Note: the PDK is modified. The flow below ran on ASAP7 with modified .lib files, in which the cells' delays, pin capacitances and power were randomly rescaled. The results are therefore not those of the original ASAP7. The other PDK files (.lef, .gds, wire RC) are unchanged.

**src/rtl/fetch_unit.sv**
```systemverilog
// rtl/fetch_unit.sv - instruction fetch stage: PC, imem req/ack, stall/redirect, IF/ID outputs
// Optional misaligned-redirect check enabled by defining FETCH_ALIGN_CHECK_EN.
module fetch_unit #(
  parameter logic [31:0] RESET_PC  = 32'h0000_0000,
  parameter logic [31:0] NOP_INSTR = 32'h0000_0000
) (
  input  logic        clk,
  input  logic        reset,
  input  logic        stall,
  input  logic        redirect,
  input  logic [31:0] redirect_pc,
  output logic        imem_req,
  output logic [31:0] imem_addr,
  input  logic        imem_ack,
  input  logic [31:0] imem_rdata,
  output logic [31:0] pc_out,
  output logic [31:0] instr_out,
  output logic        instr_valid
`ifdef FETCH_ALIGN_CHECK_EN
  ,
  output logic        fetch_misalign
`endif
);

  typedef enum logic {REQ, HOLD} state_t;

  state_t      state;
  logic [31:0] pc;
  logic [31:0] hold_buf;
  logic        kill;
  logic        ack_v;
  logic        advance;
  logic [31:0] pc_inc;
  logic [31:0] target;
  logic [31:0] deliver_data;

`ifdef FETCH_ALIGN_CHECK_EN
  logic        misalign;
  logic        squash;
  assign misalign = |redirect_pc[1:0];
  assign target   = {redirect_pc[31:2], 2'b00};
`else
  assign target   = redirect_pc;
`endif

  // An ack only counts against a request that is actually on the bus.
  assign ack_v        = imem_req & imem_ack;
  assign pc_inc       = pc + 32'd4;
  assign deliver_data = (state == HOLD) ? hold_buf : imem_rdata;
  assign advance      = !stall && ((state == HOLD) || (ack_v && !kill));

  always_ff @(posedge clk or negedge reset) begin
    if (!reset) begin
      state       <= REQ;
      pc          <= RESET_PC;
      kill        <= 1'b0;
      hold_buf    <= 32'h0;
      imem_req    <= 1'b0;
      imem_addr   <= 32'h0;
      pc_out      <= 32'h0;
      instr_out   <= NOP_INSTR;
      instr_valid <= 1'b0;
`ifdef FETCH_ALIGN_CHECK_EN
      fetch_misalign <= 1'b0;
      squash         <= 1'b0;
`endif
    end else if (redirect) begin
      pc          <= target;
      state       <= REQ;
      pc_out      <= 32'h0;
      instr_out   <= NOP_INSTR;
      instr_valid <= 1'b0;
      // An unacked request must stay on the bus; its data is dropped when it returns.
      if (state == REQ && imem_req && !imem_ack) begin
        kill <= 1'b1;
      end else begin
        kill      <= 1'b0;
        imem_req  <= 1'b1;
        imem_addr <= target;
      end
`ifdef FETCH_ALIGN_CHECK_EN
      if (misalign) fetch_misalign <= 1'b1;
      squash <= misalign;
`endif
    end else if (advance) begin
      pc          <= pc_inc;
      state       <= REQ;
      imem_req    <= 1'b1;
      imem_addr   <= pc_inc;
      pc_out      <= pc_inc;
      instr_out   <= deliver_data;
      instr_valid <= 1'b1;
`ifdef FETCH_ALIGN_CHECK_EN
      if (squash) begin
        pc_out      <= 32'h0;
        instr_out   <= NOP_INSTR;
        instr_valid <= 1'b0;
      end
      squash <= 1'b0;
`endif
    end else if (state == REQ) begin
      if (ack_v && !kill) begin
        // Stalled with fresh data: park it and drop the request.
        hold_buf <= imem_rdata;
        state    <= HOLD;
        imem_req <= 1'b0;
      end else begin
        if (ack_v) kill <= 1'b0;
        if (ack_v || !imem_req) imem_addr <= pc;
        imem_req <= 1'b1;
        if (!stall) begin
          pc_out      <= 32'h0;
          instr_out   <= NOP_INSTR;
          instr_valid <= 1'b0;
        end
      end
    end
  end

endmodule
```
**config.mk**
```make
export PLATFORM = asap7
export DESIGN_NAME = fetch_unit
export DESIGN_NICKNAME = d
export VERILOG_FILES = /design/src/rtl/fetch_unit.sv
export SDC_FILE = /design/constraint.sdc
export NUM_CORES = 1
export LEC_CHECK = 0
export BC_NLDM_LIB_FILES = /design/modified/asap7sc7p5t_AO_RVT_FF_nldm_211120.lib /design/modified/asap7sc7p5t_INVBUF_RVT_FF_nldm_220122.lib /design/modified/asap7sc7p5t_OA_RVT_FF_nldm_211120.lib /design/modified/asap7sc7p5t_SIMPLE_RVT_FF_nldm_211120.lib /design/modified/asap7sc7p5t_SEQ_RVT_FF_nldm_220123.lib
export BUFFER_PORTS_ARGS = -buffer_cell BUFx3_ASAP7_75t_R
export CAP_MARGIN = 20
export CORE_MARGIN = 1
export CORE_UTILIZATION = 57
export CORNER = BC
export CTS_CLUSTER_DIAMETER = 25
export DETAILED_ROUTE_END_ITERATION = 16
export PLACE_DENSITY = 0.92
export SYNTH_ARGS = -nofsm -noshare
export SYNTH_HDL_FRONTEND = slang
export SYNTH_SLANG_ARGS = --single-unit
```
**constraint.sdc**
```tcl
# times in ps, capacitances in fF
create_clock -name clk -period 220 [get_ports clk]
set_clock_uncertainty 10 [all_clocks]
set_input_delay 11 -clock clk [delete_from_list [all_inputs] [get_ports clk]]
set_output_delay 11 -clock clk [all_outputs]
set_load 1 [all_outputs]
```
**asap7_excerpts/config.mk**
```make
# From asap7/config.mk (excerpt)
# A value set with ?= is a default, which the design's own settings replace.
export DONT_USE_CELLS          = *x1p*_ASAP7* *xp*_ASAP7*
export DONT_USE_CELLS          += SDF* ICG*
export MIN_ROUTING_LAYER       ?= M2
export MIN_CLK_ROUTING_LAYER   ?= M4
export MAX_ROUTING_LAYER       ?= M7
```
**asap7_excerpts/tech.lef**
```lef
# From asap7/lef/asap7_tech_1x_201209.lef (excerpt)
LAYER M1
  TYPE ROUTING ;
  DIRECTION VERTICAL ;
  PITCH 0.036 ;
  WIDTH 0.018 ;
END M1
LAYER M2
  TYPE ROUTING ;
  DIRECTION HORIZONTAL ;
  WIDTH 0.018 ;
  PITCH 0.045 0.036 ;
END M2
LAYER M3
  TYPE ROUTING ;
  DIRECTION VERTICAL ;
  PITCH 0.036 ;
  WIDTH 0.018 ;
END M3
LAYER M4
  TYPE ROUTING ;
  DIRECTION HORIZONTAL ;
  PITCH 0.048 ;
  WIDTH 0.024 ;
END M4
LAYER M5
  TYPE ROUTING ;
  DIRECTION VERTICAL ;
  PITCH 0.048 ;
  WIDTH 0.024 ;
END M5
LAYER M6
  TYPE ROUTING ;
  DIRECTION HORIZONTAL ;
  PITCH 0.064 ;
  WIDTH 0.032 ;
END M6
LAYER M7
  TYPE ROUTING ;
  DIRECTION VERTICAL ;
  PITCH 0.064 ;
  WIDTH 0.032 ;
  TYPE ROUTING ;
  DIRECTION VERTICAL ;
END M7
# From asap7/lef/asap7sc7p5t_28_R_1x_220121a.lef (excerpt)
SITE asap7sc7p5t
  CLASS CORE ;
  SIZE 0.054 BY 0.270 ;
END asap7sc7p5t
```
**asap7_excerpts/setRC.tcl**
```tcl
# From asap7/setRC.tcl (excerpt)
# kohm/um and fF/um, for estimates until the routed wires are extracted.
set_layer_rc -layer M2 -resistance 4.62311E-02 -capacitance 1.84542E-01
set_layer_rc -layer M3 -resistance 3.63251E-02 -capacitance 1.53955E-01
set_layer_rc -layer M4 -resistance 2.03083E-02 -capacitance 1.89434E-01
set_layer_rc -layer M5 -resistance 1.93005E-02 -capacitance 1.71593E-01
set_layer_rc -layer M6 -resistance 1.18619E-02 -capacitance 1.76146E-01
set_layer_rc -layer M7 -resistance 1.25311E-02 -capacitance 1.47030E-01
set_wire_rc -signal -resistance 3.23151E-02 -capacitance 1.73323E-01
set_wire_rc -clock -resistance 5.13971E-02 -capacitance 1.44549E-01
```
**asap7_excerpts/modified/cells.lib**
```liberty
/* modified .lib: these are not the original PDK's values */
/* An excerpt, not the whole library; the values are the modified ones that the flow read. Cells:
   for some kinds of gate, the type with the most total area after synthesis of run 1. Some cells of
   the worst setup path after synthesis of run 1 are included. Delay tables are given for some arcs
   of that path, cut to the rows and columns near its slews and loads. Where several tables fit an
   arc's edges, the slowest sets its delay; tables that set no delay on this path are left out.
   Further tables are examples, with their first few index points only. Units and nominal
   conditions, the same in each file, are given once. Everything else is left out. */
/* /design/modified/asap7sc7p5t_AO_RVT_FF_nldm_211120.lib (modified) */
library (asap7sc7p5t_AO_RVT_FF_nldm_211120) {
  delay_model : table_lookup;
  capacitive_load_unit (1,ff);
  leakage_power_unit : "1pW";
  time_unit : "1ps";
  voltage_unit : "1V";
  nom_voltage : 0.77;
  lu_table_template (delay_template_7x7_x1) {
    variable_1 : input_net_transition;
    variable_2 : total_output_net_capacitance;
  }
  cell (AO21x1_ASAP7_75t_R) {
    area : 0.08748;
    leakage_power () {
      value : 71.3531;
    }
    pin (Y) {
      direction : output;
      function : "(A1 * A2) + (B)";
      max_capacitance : 46.08;
    }
    pin (A1) {
      direction : input;
      capacitance : 0.539407;
      rise_capacitance : 0.539407;
      fall_capacitance : 0.532089;
    }
    pin (A2) {
      direction : input;
      capacitance : 0.551731;
      rise_capacitance : 0.551731;
      fall_capacitance : 0.551581;
    }
    pin (B) {
      direction : input;
      capacitance : 0.551983;
      rise_capacitance : 0.545332;
      fall_capacitance : 0.551983;
    }
  }
  cell (AO221x2_ASAP7_75t_R) {
    area : 0.16038;
    pin (Y) {
      direction : output;
      function : "(A1 * A2) + (B1 * B2) + (C)";
      max_capacitance : 92.16;
      timing () {
        related_pin : "A2";
        timing_sense : positive_unate;
        timing_type : combinational;
        when : "(A1 * B1 * !B2 * !C)";
        cell_fall (delay_template_7x7_x1) {
          index_1 ("5, 10");
          index_2 ("1.44, 2.88, 5.76");
          values ( \
            "29.7827, 33.2056, 38.7069", \
            "30.9892, 34.425, 39.9249" \
          );
        }
      }
    }
    pin (A1) {
      direction : input;
      capacitance : 0.455831;
      rise_capacitance : 0.449525;
      fall_capacitance : 0.455831;
    }
    pin (A2) {
      direction : input;
      capacitance : 0.425803;
      rise_capacitance : 0.42398;
      fall_capacitance : 0.425803;
    }
    pin (B1) {
      direction : input;
      capacitance : 0.496447;
      rise_capacitance : 0.496371;
      fall_capacitance : 0.496447;
    }
    pin (B2) {
      direction : input;
      capacitance : 0.467304;
      rise_capacitance : 0.467304;
      fall_capacitance : 0.463224;
    }
    pin (C) {
      direction : input;
      capacitance : 0.464578;
      rise_capacitance : 0.458231;
      fall_capacitance : 0.464578;
    }
  }
  cell (AOI22x1_ASAP7_75t_R) {
    area : 0.1458;
    pin (Y) {
      direction : output;
      function : "(!A1 * !B1) + (!A1 * !B2) + (!A2 * !B1) + (!A2 * !B2)";
      max_capacitance : 46.08;
      timing () {
        related_pin : "B1";
        timing_sense : negative_unate;
        timing_type : combinational;
        when : "(!A1 * A2 * B2)";
        cell_rise (delay_template_7x7_x1) {
          index_1 ("5, 10, 20, 40");
          index_2 ("0.72, 1.44, 2.88");
          values ( \
            "10.8371, 12.9941, 17.2738", \
            "12.2697, 14.4326, 18.7415", \
            "14.7126, 17.1036, 21.5373", \
            "18.2643, 21.1122, 26.2975" \
          );
        }
      }
    }
    pin (A1) {
      direction : input;
      capacitance : 1.04305;
      rise_capacitance : 1.04305;
      fall_capacitance : 1.02827;
    }
    pin (A2) {
      direction : input;
      capacitance : 1.16142;
      rise_capacitance : 1.16142;
      fall_capacitance : 1.16104;
    }
    pin (B1) {
      direction : input;
      capacitance : 0.959775;
      rise_capacitance : 0.95914;
      fall_capacitance : 0.959775;
    }
    pin (B2) {
      direction : input;
      capacitance : 1.08625;
      rise_capacitance : 1.07354;
      fall_capacitance : 1.08625;
    }
  }
}
/* /design/modified/asap7sc7p5t_INVBUF_RVT_FF_nldm_220122.lib (modified) */
library (asap7sc7p5t_INVBUF_RVT_FF_nldm_211120) {
  lu_table_template (delay_template_7x7_x1) {
    variable_1 : input_net_transition;
    variable_2 : total_output_net_capacitance;
  }
  power_lut_template (power_template_7x7_x1) {
    variable_1 : input_transition_time;
    variable_2 : total_output_net_capacitance;
  }
  cell (BUFx2_ASAP7_75t_R) {
    area : 0.0729;
    leakage_power () {
      value : 87.8484;
    }
    pin (Y) {
      direction : output;
      function : "A";
      max_capacitance : 92.16;
      internal_power () {
        related_pin : "A";
        rise_power (power_template_7x7_x1) {
          index_1 ("5, 10, 20");
          index_2 ("1.44, 2.88, 5.76");
          values ( \
            "0.171233, 0.179048, 0.187342", \
            "0.166108, 0.172912, 0.180808", \
            "0.161756, 0.16651, 0.170739" \
          );
        }
      }
    }
    pin (A) {
      direction : input;
      capacitance : 0.4097;
      rise_capacitance : 0.4097;
      fall_capacitance : 0.409461;
    }
  }
  cell (BUFx6f_ASAP7_75t_R) {
    area : 0.1458;
    pin (Y) {
      direction : output;
      function : "A";
      max_capacitance : 184.32;
      timing () {
        related_pin : "A";
        timing_sense : positive_unate;
        timing_type : combinational;
        cell_fall (delay_template_7x7_x1) {
          index_1 ("10, 20");
          index_2 ("2.88, 5.76");
          values ( \
            "8.95462, 10.0393", \
            "11.0152, 12.1167" \
          );
        }
      }
    }
    pin (A) {
      direction : input;
      capacitance : 0.946544;
      rise_capacitance : 0.946544;
      fall_capacitance : 0.94403;
    }
  }
  cell (INVx1_ASAP7_75t_R) {
    area : 0.04374;
    leakage_power () {
      value : 37.1825;
    }
    pin (Y) {
      direction : output;
      function : "!A";
      max_capacitance : 46.08;
      timing () {
        related_pin : "A";
        timing_sense : negative_unate;
        timing_type : combinational;
        cell_rise (delay_template_7x7_x1) {
          index_1 ("5, 10");
          index_2 ("0.72, 1.44, 2.88");
          values ( \
            "3.60364, 4.97388, 7.65702", \
            "4.62915, 6.14069, 8.81174" \
          );
        }
      }
    }
    pin (A) {
      direction : input;
      capacitance : 0.587996;
      rise_capacitance : 0.587963;
      fall_capacitance : 0.587996;
    }
  }
}
/* /design/modified/asap7sc7p5t_OA_RVT_FF_nldm_211120.lib (modified) */
library (asap7sc7p5t_OA_RVT_FF_nldm_211120) {
  lu_table_template (delay_template_7x7_x1) {
    variable_1 : input_net_transition;
    variable_2 : total_output_net_capacitance;
  }
  cell (OA21x2_ASAP7_75t_R) {
    area : 0.10206;
    leakage_power () {
      value : 112.473;
    }
    pin (Y) {
      direction : output;
      function : "(A1 * B) + (A2 * B)";
      max_capacitance : 92.16;
      timing () {
        related_pin : "A1";
        timing_sense : positive_unate;
        timing_type : combinational;
        cell_rise (delay_template_7x7_x1) {
          index_1 ("5, 10");
          index_2 ("1.44, 2.88, 5.76");
          values ( \
            "12.9397, 15.0333, 18.6195", \
            "14.1488, 16.2429, 19.8263" \
          );
        }
      }
    }
    pin (A1) {
      direction : input;
      capacitance : 0.556521;
      rise_capacitance : 0.549108;
      fall_capacitance : 0.556521;
    }
    pin (A2) {
      direction : input;
      capacitance : 0.583641;
      rise_capacitance : 0.583641;
      fall_capacitance : 0.583579;
    }
    pin (B) {
      direction : input;
      capacitance : 0.572689;
      rise_capacitance : 0.572689;
      fall_capacitance : 0.566327;
    }
  }
}
/* /design/modified/asap7sc7p5t_SIMPLE_RVT_FF_nldm_211120.lib (modified) */
library (asap7sc7p5t_SIMPLE_RVT_FF_nldm_250407) {
  lu_table_template (delay_template_7x7) {
    variable_1 : input_net_transition;
    variable_2 : total_output_net_capacitance;
  }
  power_lut_template (power_template_7x7) {
    variable_1 : input_transition_time;
    variable_2 : total_output_net_capacitance;
  }
  cell (AND2x2_ASAP7_75t_R) {
    area : 0.08748;
    cell_leakage_power : 90.4756;
    leakage_power () {
      value : 90.4756;
    }
    pin (Y) {
      direction : output;
      function : "(A * B)";
      max_capacitance : 92.16;
      timing () {
        related_pin : "A";
        timing_sense : positive_unate;
        timing_type : combinational;
        cell_rise (delay_template_7x7) {
          index_1 ("5, 10");
          index_2 ("1.44, 2.88, 5.76");
          values ( \
            "14.0734, 16.4832, 20.6401", \
            "15.0128, 17.4203, 21.5717" \
          );
        }
      }
    }
    pin (A) {
      direction : input;
      capacitance : 0.412835;
      rise_capacitance : 0.412835;
      fall_capacitance : 0.404592;
    }
    pin (B) {
      direction : input;
      capacitance : 0.421218;
      rise_capacitance : 0.420581;
      fall_capacitance : 0.421218;
    }
  }
  cell (NAND2x1_ASAP7_75t_R) {
    area : 0.08748;
    cell_leakage_power : 103.692;
    leakage_power () {
      value : 103.692;
    }
    pin (Y) {
      direction : output;
      function : "(!A) + (!B)";
      max_capacitance : 46.08;
      timing () {
        related_pin : "A";
        timing_sense : negative_unate;
        timing_type : combinational;
        cell_rise (delay_template_7x7) {
          index_1 ("5, 10");
          index_2 ("0.72, 1.44");
          values ( \
            "6.35905, 8.0009", \
            "7.70306, 9.35472" \
          );
        }
      }
    }
    pin (A) {
      direction : input;
      capacitance : 0.981872;
      rise_capacitance : 0.981872;
      fall_capacitance : 0.951232;
    }
    pin (B) {
      direction : input;
      capacitance : 0.9833;
      rise_capacitance : 0.981835;
      fall_capacitance : 0.9833;
    }
  }
  cell (NOR2x1_ASAP7_75t_R) {
    area : 0.08748;
    cell_leakage_power : 39.4507;
    leakage_power () {
      value : 39.4507;
    }
    pin (Y) {
      direction : output;
      function : "(!A * !B)";
      max_capacitance : 46.08;
      timing () {
        related_pin : "A";
        timing_sense : negative_unate;
        timing_type : combinational;
        cell_rise (delay_template_7x7) {
          index_1 ("5, 10, 20");
          index_2 ("0.72, 1.44");
          values ( \
            "4.73646, 6.05516", \
            "5.58723, 6.94802", \
            "6.68329, 8.30574" \
          );
        }
      }
      internal_power () {
        related_pin : "B";
        rise_power (power_template_7x7) {
          index_1 ("5, 10, 20");
          index_2 ("0.72, 1.44");
          values ( \
            "0.466222, 0.476996", \
            "0.454242, 0.463178", \
            "0.452126, 0.456659" \
          );
        }
      }
    }
    pin (A) {
      direction : input;
      capacitance : 0.936918;
      rise_capacitance : 0.905365;
      fall_capacitance : 0.936918;
    }
    pin (B) {
      direction : input;
      capacitance : 0.949603;
      rise_capacitance : 0.949603;
      fall_capacitance : 0.947918;
    }
  }
  cell (OR3x1_ASAP7_75t_R) {
    area : 0.08748;
    cell_leakage_power : 96.8329;
    leakage_power () {
      value : 96.8329;
    }
    pin (Y) {
      direction : output;
      function : "(A) + (B) + (C)";
      max_capacitance : 46.08;
      timing () {
        related_pin : "C";
        timing_sense : positive_unate;
        timing_type : combinational;
        cell_fall (delay_template_7x7) {
          index_1 ("10, 20");
          index_2 ("0.72, 1.44, 2.88, 5.76");
          values ( \
            "14.4427, 16.239, 19.2198, 24.3903", \
            "15.6346, 17.4227, 20.4048, 25.5798" \
          );
        }
      }
    }
    pin (A) {
      direction : input;
      capacitance : 0.653695;
      rise_capacitance : 0.653695;
      fall_capacitance : 0.652467;
    }
    pin (B) {
      direction : input;
      capacitance : 0.613187;
      rise_capacitance : 0.60146;
      fall_capacitance : 0.613187;
    }
    pin (C) {
      direction : input;
      capacitance : 0.646268;
      rise_capacitance : 0.633163;
      fall_capacitance : 0.646268;
    }
  }
  cell (OR4x2_ASAP7_75t_R) {
    area : 0.11664;
    pin (Y) {
      direction : output;
      function : "(A) + (B) + (C) + (D)";
      max_capacitance : 92.16;
      timing () {
        related_pin : "D";
        timing_sense : positive_unate;
        timing_type : combinational;
        cell_fall (delay_template_7x7) {
          index_1 ("5, 10");
          index_2 ("2.88, 5.76");
          values ( \
            "24.4181, 28.0893", \
            "24.9824, 28.6506" \
          );
        }
      }
    }
    pin (A) {
      direction : input;
      capacitance : 0.656953;
      rise_capacitance : 0.656953;
      fall_capacitance : 0.655805;
    }
    pin (B) {
      direction : input;
      capacitance : 0.61397;
      rise_capacitance : 0.602273;
      fall_capacitance : 0.61397;
    }
    pin (C) {
      direction : input;
      capacitance : 0.611683;
      rise_capacitance : 0.599487;
      fall_capacitance : 0.611683;
    }
    pin (D) {
      direction : input;
      capacitance : 0.629715;
      rise_capacitance : 0.616013;
      fall_capacitance : 0.629715;
    }
  }
  cell (TIEHIx1_ASAP7_75t_R) {
    area : 0.04374;
    cell_leakage_power : 1.33186;
    leakage_power () {
      value : 1.33186;
    }
    pin (H) {
      direction : output;
      function : "1";
    }
  }
  cell (XNOR2x2_ASAP7_75t_R) {
    area : 0.16038;
    cell_leakage_power : 242.353;
    leakage_power () {
      value : 242.353;
    }
    pin (Y) {
      direction : output;
      function : "(A * B) + (!A * !B)";
      max_capacitance : 92.16;
      timing () {
        related_pin : "A";
        timing_sense : non_unate;
        timing_type : combinational;
        cell_rise (delay_template_7x7) {
          index_1 ("5, 10, 20");
          index_2 ("1.44, 2.88, 5.76");
          values ( \
            "19.0765, 21.1625, 24.9076", \
            "20.1394, 22.2304, 25.9718", \
            "21.9999, 24.0882, 27.8392" \
          );
        }
      }
    }
    pin (A) {
      direction : input;
      capacitance : 0.85497;
      rise_capacitance : 0.849906;
      fall_capacitance : 0.85497;
    }
    pin (B) {
      direction : input;
      capacitance : 0.801329;
      rise_capacitance : 0.801329;
      fall_capacitance : 0.725391;
    }
  }
}
/* /design/modified/asap7sc7p5t_SEQ_RVT_FF_nldm_220123.lib (modified) */
library (asap7sc7p5t_SEQ_RVT_FF_nldm_220123) {
  lu_table_template (delay_template_7x7) {
    variable_1 : input_net_transition;
    variable_2 : total_output_net_capacitance;
  }
  power_lut_template (passive_power_template_7x1) {
    variable_1 : input_transition_time;
  }
  cell (DFFASRHQNx1_ASAP7_75t_R) {
    area : 0.37908;
    leakage_power () {
      value : 310.794;
    }
    pin (QN) {
      direction : output;
      function : "IQN";
      max_capacitance : 46.08;
      timing () {
        related_pin : "CLK";
        timing_sense : non_unate;
        timing_type : rising_edge;
        cell_fall (delay_template_7x7) {
          index_1 ("5, 10, 20");
          index_2 ("0.72, 1.44");
          values ( \
            "24.47, 27.0953", \
            "25.4966, 28.1252", \
            "27.3741, 29.9985" \
          );
        }
      }
    }
    pin (CLK) {
      direction : input;
      capacitance : 0.387427;
      rise_capacitance : 0.387427;
      fall_capacitance : 0.387278;
      internal_power () {
        when : "(!D * !RESETN * !SETN * !QN)";
        rise_power (passive_power_template_7x1) {
          index_1 ("5, 10, 20");
          values ( \
            "0.28098, 0.276914, 0.272976" \
          );
        }
      }
    }
    pin (D) {
      direction : input;
      capacitance : 0.48004;
      rise_capacitance : 0.48004;
      fall_capacitance : 0.477793;
    }
    pin (RESETN) {
      direction : input;
      capacitance : 0.61824;
      rise_capacitance : 0.61824;
      fall_capacitance : 0.616233;
    }
    pin (SETN) {
      direction : input;
      capacitance : 0.896634;
      rise_capacitance : 0.894825;
      fall_capacitance : 0.896634;
    }
    ff (IQN,IQNN) {
      clear : "!SETN";
      clocked_on : "CLK";
      next_state : "!D";
      preset : "!RESETN";
    }
  }
}
```
(results with the modified .lib)
## Word-level counts from Yosys, hierarchy flattened

Cells that the tools add are included.

| cells by class | value |
|---|---|
| $add $sub $neg | 1 |
| multiply operators | 0 |
| divide/modulo/power cells | 0 |
| magnitude comparators | 0 |
| equal/unequal tests | 7 |
| shifts and indexed selects | 0 |
| mux-type cells | 36 |
| bitwise operators | 4 |
| reduce and logical (&&, ||, !) cells | 18 |

Operators with widths:

| operator | number |
|---|---|
| $mux W32 | 16 |
| $add A32 B3 Y32 const B | 1 |
| $mux W1 | 20 |
| $reduce_and A4 Y1 | 3 |
| $ne A2 B2 Y1 const B | 4 |
| $logic_and A1 B1 Y1 | 4 |
| $logic_not A1 Y1 | 4 |
| $reduce_bool A2 Y1 | 2 |
| $ne A3 B1 Y1 const B | 1 |
| $ne A3 B2 Y1 const B | 1 |
| $ne A3 B3 Y1 const B | 1 |
| $not A1 Y1 | 3 |
| $reduce_and A3 Y1 | 1 |
| $reduce_bool A3 Y1 | 1 |
| $logic_or A1 B1 Y1 | 2 |
| $reduce_and A2 Y1 | 1 |
| $and A1 B1 Y1 | 1 |

| storage, ports and cells | value |
|---|---|
| flip-flop bits (word level) | 164 |
| latch bits | 0 |
| bits in writable memories | 0 |
| bits in read-only memories | 0 |
| input bits | 69 |
| output and inout port bits | 98 |
| logic and storage cells | 75 |
| memories kept | 0 |

## Depth between registers and ports, before layout

Gate-level depths: netlist of run 1.

| depth | value |
|---|---|
| word-level depth | 7 |
| gate-level depth with buffers | 8 |
| mapped depth without buffers | 5 |

## Least setup slack after synthesis of run 1

Ideal clock, no wire load.

| path | value |
|---|---|
| path type | reg2reg |
| start point | register pc[15] |
| end point | register imem_addr[20] |
| setup time | 10.3 ps |
| arrival | 148.9 ps |
| data required time | 199.7 ps |
| setup slack | 50.8 ps |
| cell stages (with the launch flop) | 7 |
| buffers on the path | 1 |
| period minus slack after synthesis | 169.2 ps |
| cells stage by stage | DFFASRHQNx1 -> BUFx6f -> OR4x2 -> OR3x2 -> OR3x1 -> AO221x2 -> AOI22x1 |

| on the way | value |
|---|---|
| word-level cells in the longest chain between the ends | 3 |

Ends and longest elaborated chain:

| item | RTL line | RTL |
|---|---|---|
| start: declaration | 28 | `logic [31:0] pc;` |
| start signal: assignment | 68 | `pc <= target;` |
| start signal: assignment | 86 | `pc <= pc_inc;` |
| $add A32 B3 Y32 | 48 | `assign pc_inc = pc + 32'd4;` |
| $mux W32 | 85 | `end else if (advance) begin` |
| $mux W32 | 67 | `end else if (redirect) begin` |
| end signal: assignment | 79 | `imem_addr <= target;` |
| end signal: assignment | 89 | `imem_addr <= pc_inc;` |
| end signal: assignment | 109 | `if (ack_v \|\| !imem_req) imem_addr <= pc;` |
| end: declaration | 13 | `output logic [31:0] imem_addr,` |

Every way passes these cells.
A chain may end at the register's enable or synchronous reset.

## Final worst setup path of run 1

| path | value |
|---|---|
| start point | register pc[2] |
| end point | register pc[27] |

| on the way | value |
|---|---|
| word-level cells in the longest chain between the ends | 3 |

Ends and longest elaborated chain:

| item | RTL line |
|---|---|
| $add A32 B3 Y32 | 48 |
| $mux W32 | 85 |
| $mux W32 | 67 |

Every way passes these cells. The select of a mux whose other input is x is not followed.

## Use of the excerpt's cells after synthesis of run 1

Cells by type:

| cell type | number | area (um^2) |
|---|---|---|
| DFFASRHQNx1 | 164 | 62.169 |
| BUFx2 | 105 | 7.654 |
| NOR2x1 | 80 | 6.998 |
| AO21x1 | 77 | 6.736 |
| INVx1 | 124 | 5.424 |
| NAND2x1 | 48 | 4.199 |
| OA21x2 | 28 | 2.858 |
| AOI22x1 | 17 | 2.479 |
| OR3x1 | 25 | 2.187 |
| AND2x2 | 23 | 2.012 |
| XNOR2x2 | 4 | 0.642 |
| AO221x2 | 2 | 0.321 |
| BUFx6f | 1 | 0.146 |
| OR4x2 | 1 | 0.117 |
| TIEHIx1 | 1 | 0.044 |
| types not in the excerpt (25) | 177 | 22.380 |
| all cells | 877 | 126.365 |

## Cell delays on the worst setup path before layout of run 1

Ideal clock, no wire load.

| launch | value |
|---|---|
| path type | reg2reg |
| clock arrival at the launching flip-flop | 0.0 ps |

Arcs:

| cell type | pins | transitions | slew at the input (ps) | load capacitance (fF) | cell delay (ps) | arrival at the output (ps) |
|---|---|---|---|---|---|---|
| DFFASRHQNx1 | CLK to QN | rise to fall | 0.0 | 0.94 | 24.3 | 24.3 |
| BUFx6f | A to Y | fall to fall | 10.6 | 5.36 | 10.0 | 34.3 |
| OR4x2 | D to Y | fall to fall | 5.4 | 4.90 | 27.0 | 61.3 |
| OR3x2 | C to Y | fall to fall | 14.8 | 4.47 | 22.2 | 83.5 |
| OR3x1 | C to Y | fall to fall | 12.5 | 1.80 | 17.3 | 100.8 |
| AO221x2 | A2 to Y | fall to fall | 9.7 | 3.15 | 34.9 | 135.6 |
| AOI22x1 | B1 to Y | fall to rise | 17.1 | 0.48 | 13.2 | 148.9 |

| end of the path | value |
|---|---|
| arrival | 148.9 ps |
| data required time | 199.7 ps |
| setup slack | 50.8 ps |

(results with the modified .lib)
==> flow_summary.json, run 1 <==
{
  "nets": 1391,
  "max-slew-margin-rel_pct": 36.39,
  "die_h_um": 16.89,
  "clockRootBuffer": "BUFx4",
  "grt_pass1_wl_um": 4803,
  "cap_violations": 0,
  "yosysWarnings": 1,
  "io_buffers": 166,
  "critPathKind": "reg -> reg",
  "drc_errors": 0,
  "holdWs_ps": 0.3420,
  "wl_per_cell_um": 2.142,
  "worstReg2RegStart": "pc[2]",
  "drive_gt1_share_pct": 38.43,
  "rr_worst_depth": 7,
  "vias": 10223,
  "grt_pass1_vias": 9531,
  "yosysTopAreaCell": "DFFASRHQNx1",
  "vdd_drop_max_v": 0.006209,
  "fin_ws_ps": 25.84,
  "worstHoldPathType": "in -> async",
  "status": "complete, no violations",
  "wl_m2_um": 934,
  "fin_area_um2": 163.9,
  "synth.area.top_cells": "DFFASRHQNx1 (49%), BUFx2 (6.1%), NOR2x1 (5.5%)",
  "finalSetupTns_ps": 0,
  "htree_levels": 4,
  "antenna_cells": 0,
  "filler_cell_count": 905,
  "dr_wl_m4_um": 480,
  "startpoint_type": "register",
  "synth-main-ff-cell": "DFFASRHQNx1",
  "reg2reg_to": "pc[27]",
  "clkTransAtPathRegs_ps": 7,
  "critical_path_arrival_ps": 209,
  "cts_tree": "done",
  "ios": 167,
  "switching_share_pct": 33.36,
  "gp_congestion": 0.5866,
  "power_density_mw_per_mm2": 15330,
  "synth.most_common_cell": "DFFASRHQNx1",
  "avgSynthCellArea_um2": 0.1441,
  "ant_nets": 0,
  "rows": 54,
  "grt_max_degree": 68,
  "clk_latency_ps": 36,
  "path_cells": "OR4x1 > BUFx3 > OR3x1 > OR3x1 > AO221x1 > NAND2x1 > BUFx2",
  "place_hpwl_um": 1930,
  "syn_inst": 877,
  "switching_power_mw": 0.8384,
  "numCtsBuffers": 17,
  "routed_via_density": 7.085,
  "crit_family": "simple AND/OR/NAND/NOR gates",
  "min_period_ps": 194.2,
  "synth_top_area_share_pct": 49.20,
  "fmax_mhz": 5150,
  "syn_to_final_growth_pct": 29.73,
  "dpl_cell_area_um2": 144.3,
  "clock-sinks": 164,
  "synth_area_um2": 126.4,
  "async_flop_share_pct": 100.0,
  "timing.reg2reg.setup_slack_ps": 26,
  "p_clk_share_pct": 32.6,
  "power_frac_seq_pct": 41.2,
  "register_area_um2": 62.17,
  "seq_area_frac_synth_pct": 49.20,
  "dp_slack_ps": 32.34,
  "m3WireLength_um": 1575,
  "final-setup-viol-count": 0,
  "hold_violations": 0,
  "path_max_fanout": 13,
  "fin_crit_sh_pct": 88.25,
  "overflow": 0,
  "synth_common_cells": "DFFASRHQNx1 (164), INVx1 (124), BUFx2 (105)",
  "leakagePower_nw": 91.35,
  "synth-seq-cells": 164,
  "crit_top_cell": "OR3x1",
  "netlist-cell-type-count": 40,
  "slew_violations": 0,
  "worst_pin_slew_ps": 203.5,
  "rsz0062_at_grt": "false",
  "drt-total-wl_um": 3091,
  "slowest_stage": "DFFASRHQNx1",
  "ctsLongestPathBuffers": 2,
  "die_w_um": 16.89,
  "floorplan.initialDensity_pct": 58.36,
  "p_int_mw": 1.675,
  "critPathBufInv": 2,
  "end_kind": "register",
  "power.total_mw": 2.513,
  "crit_required_ps": 235,
  "fp.coreArea_um2": 216.5,
  "grt_usage_pct": 13.06,
  "die-area_um2": 285.2,
  "multi_input_area_um2": 50.33,
  "critical_path.max_stage_delay_ps": 39,
  "drt_first_iter_violations": 328,
  "firstDrtPassIters": 4,
  "p_comb_share_pct": 26.2
}
[worst min-delay path, stage by stage]
cell and delay [ps]:
BUFx2 6, BUFx2 7, BUFx2 7, BUFx3 7, BUFx2 23
[final cells by class]
| class | instances | area share (%) |
|---|---|---|
| Timing Repair Buffer | 376 | 18.50 |
| Sequential cell | 164 | 37.92 |
| Tap cell | 108 | 1.921 |
| Clock buffer | 23 | 2.846 |
| Clock inverter | 9 | 0.4269 |
| Tie cell | 164 | 4.376 |
| Multi-Input combinational cell | 475 | 30.70 |
| Inverter | 124 | 3.308 |
[through the flow]
stage          util (%)  std cells
2_1_floorplan         -       1040
3_3_place_gp      66.64       1215
3_5_place_dp      66.64       1215
4_1_cts           75.62       1440
5_1_grt           75.72       1443
6_report          75.72       1443
[power groups by stage]
stage	Clock (mW)	Sequential, mW	Combinational, mW
final	0.820	1.03	0.659
after CTS	0.819	1.03	0.644
after global routing	0.849	1.04	0.695
after global placement	0	1.03	0.528
after detailed placement	0	1.04	0.539
after floorplan	0	1.00	0.397
[cell families (layout without fill, tap and decap cells)]
| group | Yosys count | in the layout | share of synthesized area, % |
|---|---|---|---|
| AO/OA/AOI/OAI | 242 | 242 | 22.44 |
| XOR/XNOR | 5 | 5 | 0.6346 |
| buffers and inverters | 237 | 532 | 10.95 |
| flip-flops | 164 | 164 | 49.20 |
| other | 1 | 164 | 0.03461 |
| AND/OR/NAND/NOR | 228 | 228 | 16.74 |
[cells in the final DEF (no fill, tap or decap), drive strengths merged]
| cell type | count |
|---|---|
| NOR3 | 7 |
| AOI211 | 1 |
| AO22 | 4 |
| AOI22 | 17 |
| AOI21 | 5 |
| AND2 | 23 |
| OA222 | 1 |
| NAND3 | 3 |
| BUF | 399 |
| OR5 | 3 |
| AO31 | 7 |
| OAI22 | 1 |
| AO221 | 10 |
| OA211 | 11 |
| NOR2 | 80 |
| OA31 | 7 |
| OR2 | 14 |
| XOR2 | 1 |
| AO21 | 77 |
| OA22 | 1 |
| OR4 | 18 |
| AND4 | 2 |
| INV | 133 |
| OAI21 | 17 |
| AO32 | 53 |
| OA221 | 1 |
| AND3 | 2 |
| TIEHI | 164 |
| OA21 | 28 |
| XNOR2 | 4 |
| OR3 | 27 |
| NAND2 | 49 |
| AOI221 | 1 |
| DFFASRHQN | 164 |
[worst max path at each step]
stage,startpoint,endpoint,cells past startpoint
6_report,pc[2],pc[27],7
5_1_grt,pc[2],pc[27],7
4_1_cts,pc[2],pc[27],7
3_5_place_dp,redirect,hold_buf[24],8
3_3_place_gp,redirect,hold_buf[28],8
2_1_floorplan,pc[15],imem_addr[20],6
[layer usage]
metal / part of all wire (%) / track usage [%] / vias up
M1: - / - / 3642
M2: 30 / 28.81 / 5479
M3: 51 / 27.19 / 985
M4: 16 / 4.705 / 115
M5: 3.2 / 3.430 / 2
M6: 0 / 0 / 0
M7: 0 / 0 / -
[registers in the layout, summed over array words and instances, names as in the netlist]
name,flops
state,1
instr_valid,1
pc_out,32
kill,1
imem_req,1
pc,32
imem_addr,32
instr_out,32
hold_buf,32
[repair_timing]
item                      CTS  global route
hold endpoints to repair  192             3
setup buffers               0             0
hold buffers              193             3
gates resized for setup     0             0
Power figures use the tool's default switching activity.
==> inputs of run 2 (changes only) <==
CELL_PAD_IN_SITES_DETAIL_PLACEMENT = 0   (was default)
CELL_PAD_IN_SITES_GLOBAL_PLACEMENT = 2   (was default)
CORE_UTILIZATION = 38   (was 57)
(results with the modified .lib)
==> run 2 against run 1 <==
  * Global-route usage is 3.7 points lower
  * Fmax is 0.80% higher
  * Power is 0.55% lower
  * Worst hold slack better by 2.0 ps
  * Wire length is 1.8% higher
  * Sequential power hardly changed
==> flow_summary.json, run 2 (synthesized netlist as in run 1, its figures left out) <==
{
  "rr_worst_depth": 7,
  "ios": 167,
  "final_common_cell": "BUFx2",
  "cts_tree": "done",
  "switching_power_mw": 0.8724,
  "path_max_fanout": 13,
  "fmax_mhz": 5192,
  "fin_crit_sh_pct": 87.55,
  "vdd_drop_max_v": 0.004570,
  "clkTransAtPathRegs_ps": 9,
  "floorplan.initialDensity_pct": 38.39,
  "p_clk_share_pct": 32.4,
  "place_hpwl_um": 2076,
  "htree_levels": 4,
  "critical_path_arrival_ps": 209,
  "ant_nets": 0,
  "firstDrtPassIters": 4,
  "status": "complete, no violations",
  "slew_violations": 0,
  "hold_buffers": 223,
  "switching_share_pct": 34.90,
  "io_buffers": 166,
  "clock-sinks": 164,
  "power_density_mw_per_mm2": 14920,
  "ctsLongestPathBuffers": 2,
  "rsz0062_at_grt": "false",
  "numCtsBuffers": 17,
  "grt_pass1_vias": 9488,
  "final-setup-viol-count": 0,
  "final_cell_mix": "BUFx2 (223), BUFx3 (177), DFFASRHQNx1 (164), TIEHIx1 (164), INVx1 (124)",
  "filler_cell_count": 1715,
  "fp.coreArea_um2": 329.2,
  "power_frac_seq_pct": 41.0,
  "finalSetupTns_ps": 0,
  "syn_to_final_growth_pct": 32.58,
  "antenna_cells": 0,
  "min_period_ps": 192.6,
  "holdWs_ps": 2.299,
  "nets": 1422,
  "cap_violations": 0,
  "overflow": 0,
  "crit_required_ps": 237,
  "p_comb_share_pct": 26.6,
  "power.total_mw": 2.499,
  "die_h_um": 20.24,
  "critPathKind": "reg -> reg",
  "drive_gt1_share_pct": 39.82,
  "vias": 10080,
  "die_w_um": 20.24,
  "cts_resized": 0,
  "drt-total-wl_um": 3148,
  "fin_ws_ps": 27.38,
  "gp_congestion": 0.5653,
  "grt_pass1_wl_um": 4910,
  "drt_first_iter_violations": 306,
  "startpoint_type": "register",
  "holdPathStages": 5,
  "end_kind": "register",
  "leakagePower_nw": 92.84,
  "worstHoldPathType": "in -> reg",
  "rows": 67,
  "clk_latency_ps": 37,
  "worst_pin_slew_ps": 135.8,
  "max-slew-margin-rel_pct": 57.56,
  "p_int_mw": 1.627,
  "die-area_um2": 409.5,
  "hold_violations": 0,
  "clockRootBuffer": "BUFx4",
  "grt_usage_pct": 9.390,
  "routed_via_density": 6.720,
  "postCtsSetupRepairBufs": 0,
  "dp_slack_ps": 35.04,
  "wl_per_cell_um": 2.099,
  "drc_errors": 0,
  "grt_max_degree": 66,
  "final_util_pct": 50.89
}
run 2: per-stage QoR:
stage | area, µm² | std cells
after floorplan | 133.5 | 1040
after global placement | 145.5 | 1245
after detailed placement | 145.5 | 1245
after CTS | 167.5 | 1500
after global routing | 167.5 | 1500
final | 167.5 | 1500
run 2: critical path: stages (launching register included):
cell and delay [ps]:
DFFASRHQNx1 38, OR4x1 22, BUFx3 16, OR3x1 25, OR3x1 17, AO221x1 33
NAND2x1 11, BUFx2 9
run 2: path summary, 6_finish.rpt:
check | startpoint | end | slack, ps
max | pc[2] | pc[27] | 27
max in group asynchronous | reset | pc_out[28] | 155
min | imem_rdata[15] | hold_buf[15] | 2
min in group asynchronous | reset | hold_buf[11] | 3
min reg2reg | pc_out[28] | pc_out[28] | 15
max reg2reg | pc[2] | pc[27] | 27
run 2: per-layer routing:
metal  track usage, %  share of wire, %  routed length [µm]
M7                  0                 0                   0
M6                  0                 0                   0
M5              1.780               2.2                  69
M4              3.277                11                 356
M3              19.08                49                1541
M2              21.73                38                1181
run 2: cell type report:
type / count / area [µm²] / share of cell area (%)
sequential: 164 / 62.17 / 37.11
timing repair buffer: 407 / 32.76 / 19.55
clock buffer: 19 / 3.922 / 2.341
inverter: 124 / 5.424 / 3.237
tap: 134 / 3.907 / 2.332
clock inverter: 13 / 1.852 / 1.105
multi-input combinational: 475 / 50.33 / 30.04
tie: 164 / 7.173 / 4.282
run 2: power groups by stage:
| stage | Clock [mW] | Combinational [mW] | Sequential, mW |
|---|---|---|---|
| after floorplan | 0 | 0.397 | 1.00 |
| after CTS | 0.823 | 0.662 | 1.03 |
| after detailed placement | 0 | 0.546 | 1.04 |
| after global placement | 0 | 0.542 | 1.03 |
| after global routing | 0.853 | 0.707 | 1.04 |
| final | 0.810 | 0.664 | 1.03 |
==> inputs of run 3 (changes only) <==
CELL_PAD_IN_SITES_DETAIL_PLACEMENT = 1   (was 0)
(results with the modified .lib)
==> run 3 against run 2 <==
  * Fmax up 1.1%
  * Die area unchanged
  * Final cell count down 0.13%
  * Largest power group unchanged
  * Highest routed layer is now M6
==> flow_summary.json, run 3 (synthesized netlist as in run 1, its figures left out) <==
{
  "fin_ws_ps": 29.49,
  "grt_pass1_vias": 9981,
  "switching_power_mw": 0.8802,
  "power.total_mw": 2.682,
  "startpoint_type": "register",
  "end_kind": "register",
  "die_w_um": 20.24,
  "ios": 167,
  "drc_errors": 0,
  "vdd_drop_max_v": 0.004816,
  "clkTransAtPathRegs_ps": 9,
  "firstDrtPassIters": 4,
  "min_from": "imem_rdata[13]",
  "overflow": 0,
  "die_h_um": 20.24,
  "floorplan.initialDensity_pct": 38.39,
  "power_density_mw_per_mm2": 15960,
  "numCtsBuffers": 17,
  "cp-startpoint": "pc[2]",
  "gp_congestion": 0.5653,
  "vias": 10353,
  "drive_gt1_share_pct": 39.74,
  "holdWs_ps": 2.010,
  "worstHoldPathType": "in -> reg",
  "status": "complete, no violations",
  "grt_max_degree": 66,
  "routed_via_density": 6.911,
  "power_frac_seq_pct": 38.4,
  "final_common_cell": "BUFx2",
  "ant_nets": 0,
  "grt_usage_pct": 10.58,
  "cts_resized": 0,
  "crit_required_ps": 238,
  "hold_buffers": 221,
  "switching_share_pct": 32.82,
  "critPathKind": "reg -> reg",
  "postCtsSetupRepairBufs": 0,
  "drt-total-wl_um": 3546,
  "dpl_cell_area_um2": 145.5,
  "finalSetupTns_ps": 0,
  "max-slew-margin-rel_pct": 58.56,
  "fmax_mhz": 5249,
  "nets": 1420,
  "clk_latency_ps": 38,
  "rows": 67,
  "drt_first_iter_violations": 220,
  "worstReg2RegStart": "pc[2]",
  "place_hpwl_um": 2180,
  "worst_pin_slew_ps": 132.6,
  "htree_levels": 4,
  "antenna_cells": 0,
  "fin_area_um2": 168.1,
  "p_comb_share_pct": 25.2,
  "clockRootBuffer": "BUFx4",
  "wl_per_cell_um": 2.367,
  "final-setup-viol-count": 0,
  "p_int_mw": 1.802,
  "clock-sinks": 164,
  "path_max_fanout": 13,
  "final_cell_mix": "BUFx2 (223), BUFx3 (177), DFFASRHQNx1 (164), TIEHIx1 (164), INVx1 (124)",
  "die-area_um2": 409.5,
  "cts_tree": "done",
  "min_period_ps": 190.5,
  "slew_violations": 0,
  "leakagePower_nw": 94.16,
  "hold_violations": 0,
  "rsz0062_at_grt": "false",
  "syn_to_final_growth_pct": 33.00,
  "grt_pass1_wl_um": 5470,
  "cap_violations": 0,
  "p_clk_share_pct": 36.4,
  "fin_crit_sh_pct": 86.60,
  "ctsLongestPathBuffers": 2,
  "fp.coreArea_um2": 329.2,
  "io_buffers": 166,
  "dp_slack_ps": 34.14,
  "critical_path_arrival_ps": 208
}
-- run 3: cell count changes in the layout (fill, tap and decap cells not counted), sizes merged --
cell	before	now
CKINVDC	3	0
INV	134	132
BUF	426	429
-- run 3: power by group through the flow --
stage / combinational, mW / clock, mW / sequential, mW
global route: 0.717 / 1.01 / 1.04
detailed placement: 0.549 / 0 / 1.04
global placement: 0.542 / 0 / 1.03
floorplan: 0.397 / 0 / 1.00
CTS: 0.664 / 0.982 / 1.03
finish: 0.676 / 0.975 / 1.03
-- run 3: per-layer routing --
metal | part of all wire [%] | wire (µm) | vias up | track usage [%]
M7 | 0 | 0 | - | 0
M6 | 0.085 | 3 | 0 | 0
M5 | 2.2 | 79 | 2 | 2.008
M4 | 11 | 382 | 108 | 3.468
M3 | 51 | 1824 | 716 | 22.48
M2 | 35 | 1256 | 5827 | 23.51
M1 | - | - | 3700 | -
-- run 3: through the flow --
stage,util (%),std cells
after floorplan,-,1040
after global placement,44.20,1245
after detailed placement,44.20,1245
after CTS,51.05,1498
after global routing,51.05,1498
final,51.05,1498
-- run 3: worst paths after layout --
path / end / slack [ps] / cells after the start
max: pc[27] / 29 / 7
min in group asynchronous: instr_out[7] / 3 / 6
max reg2reg: pc[27] / 29 / 7
min reg2reg: pc_out[14] / 15 / 1
max in group asynchronous: imem_addr[17] / 156 / 5
min: hold_buf[13] / 2 / 5
-- run 3: final cells by class --
cell class	count	area, µm²
fillers	2284	161.1
repair buffers	405	32.62
clock buffers	24	5.701
well taps	134	3.907
tie cells	164	7.173
inverters	124	5.424
multi-input cells	475	50.33
flip-flops and latches	164	62.17
clock inverters	8	0.7436
-- run 3: worst max-delay path, cell delays in order, from the launching register on --
cell and delay, ps:
DFFASRHQNx1 38, OR4x1 22, BUFx3 15, OR3x1 24
OR3x1 18, AO221x1 33, NAND2x1 10, BUFx2 9
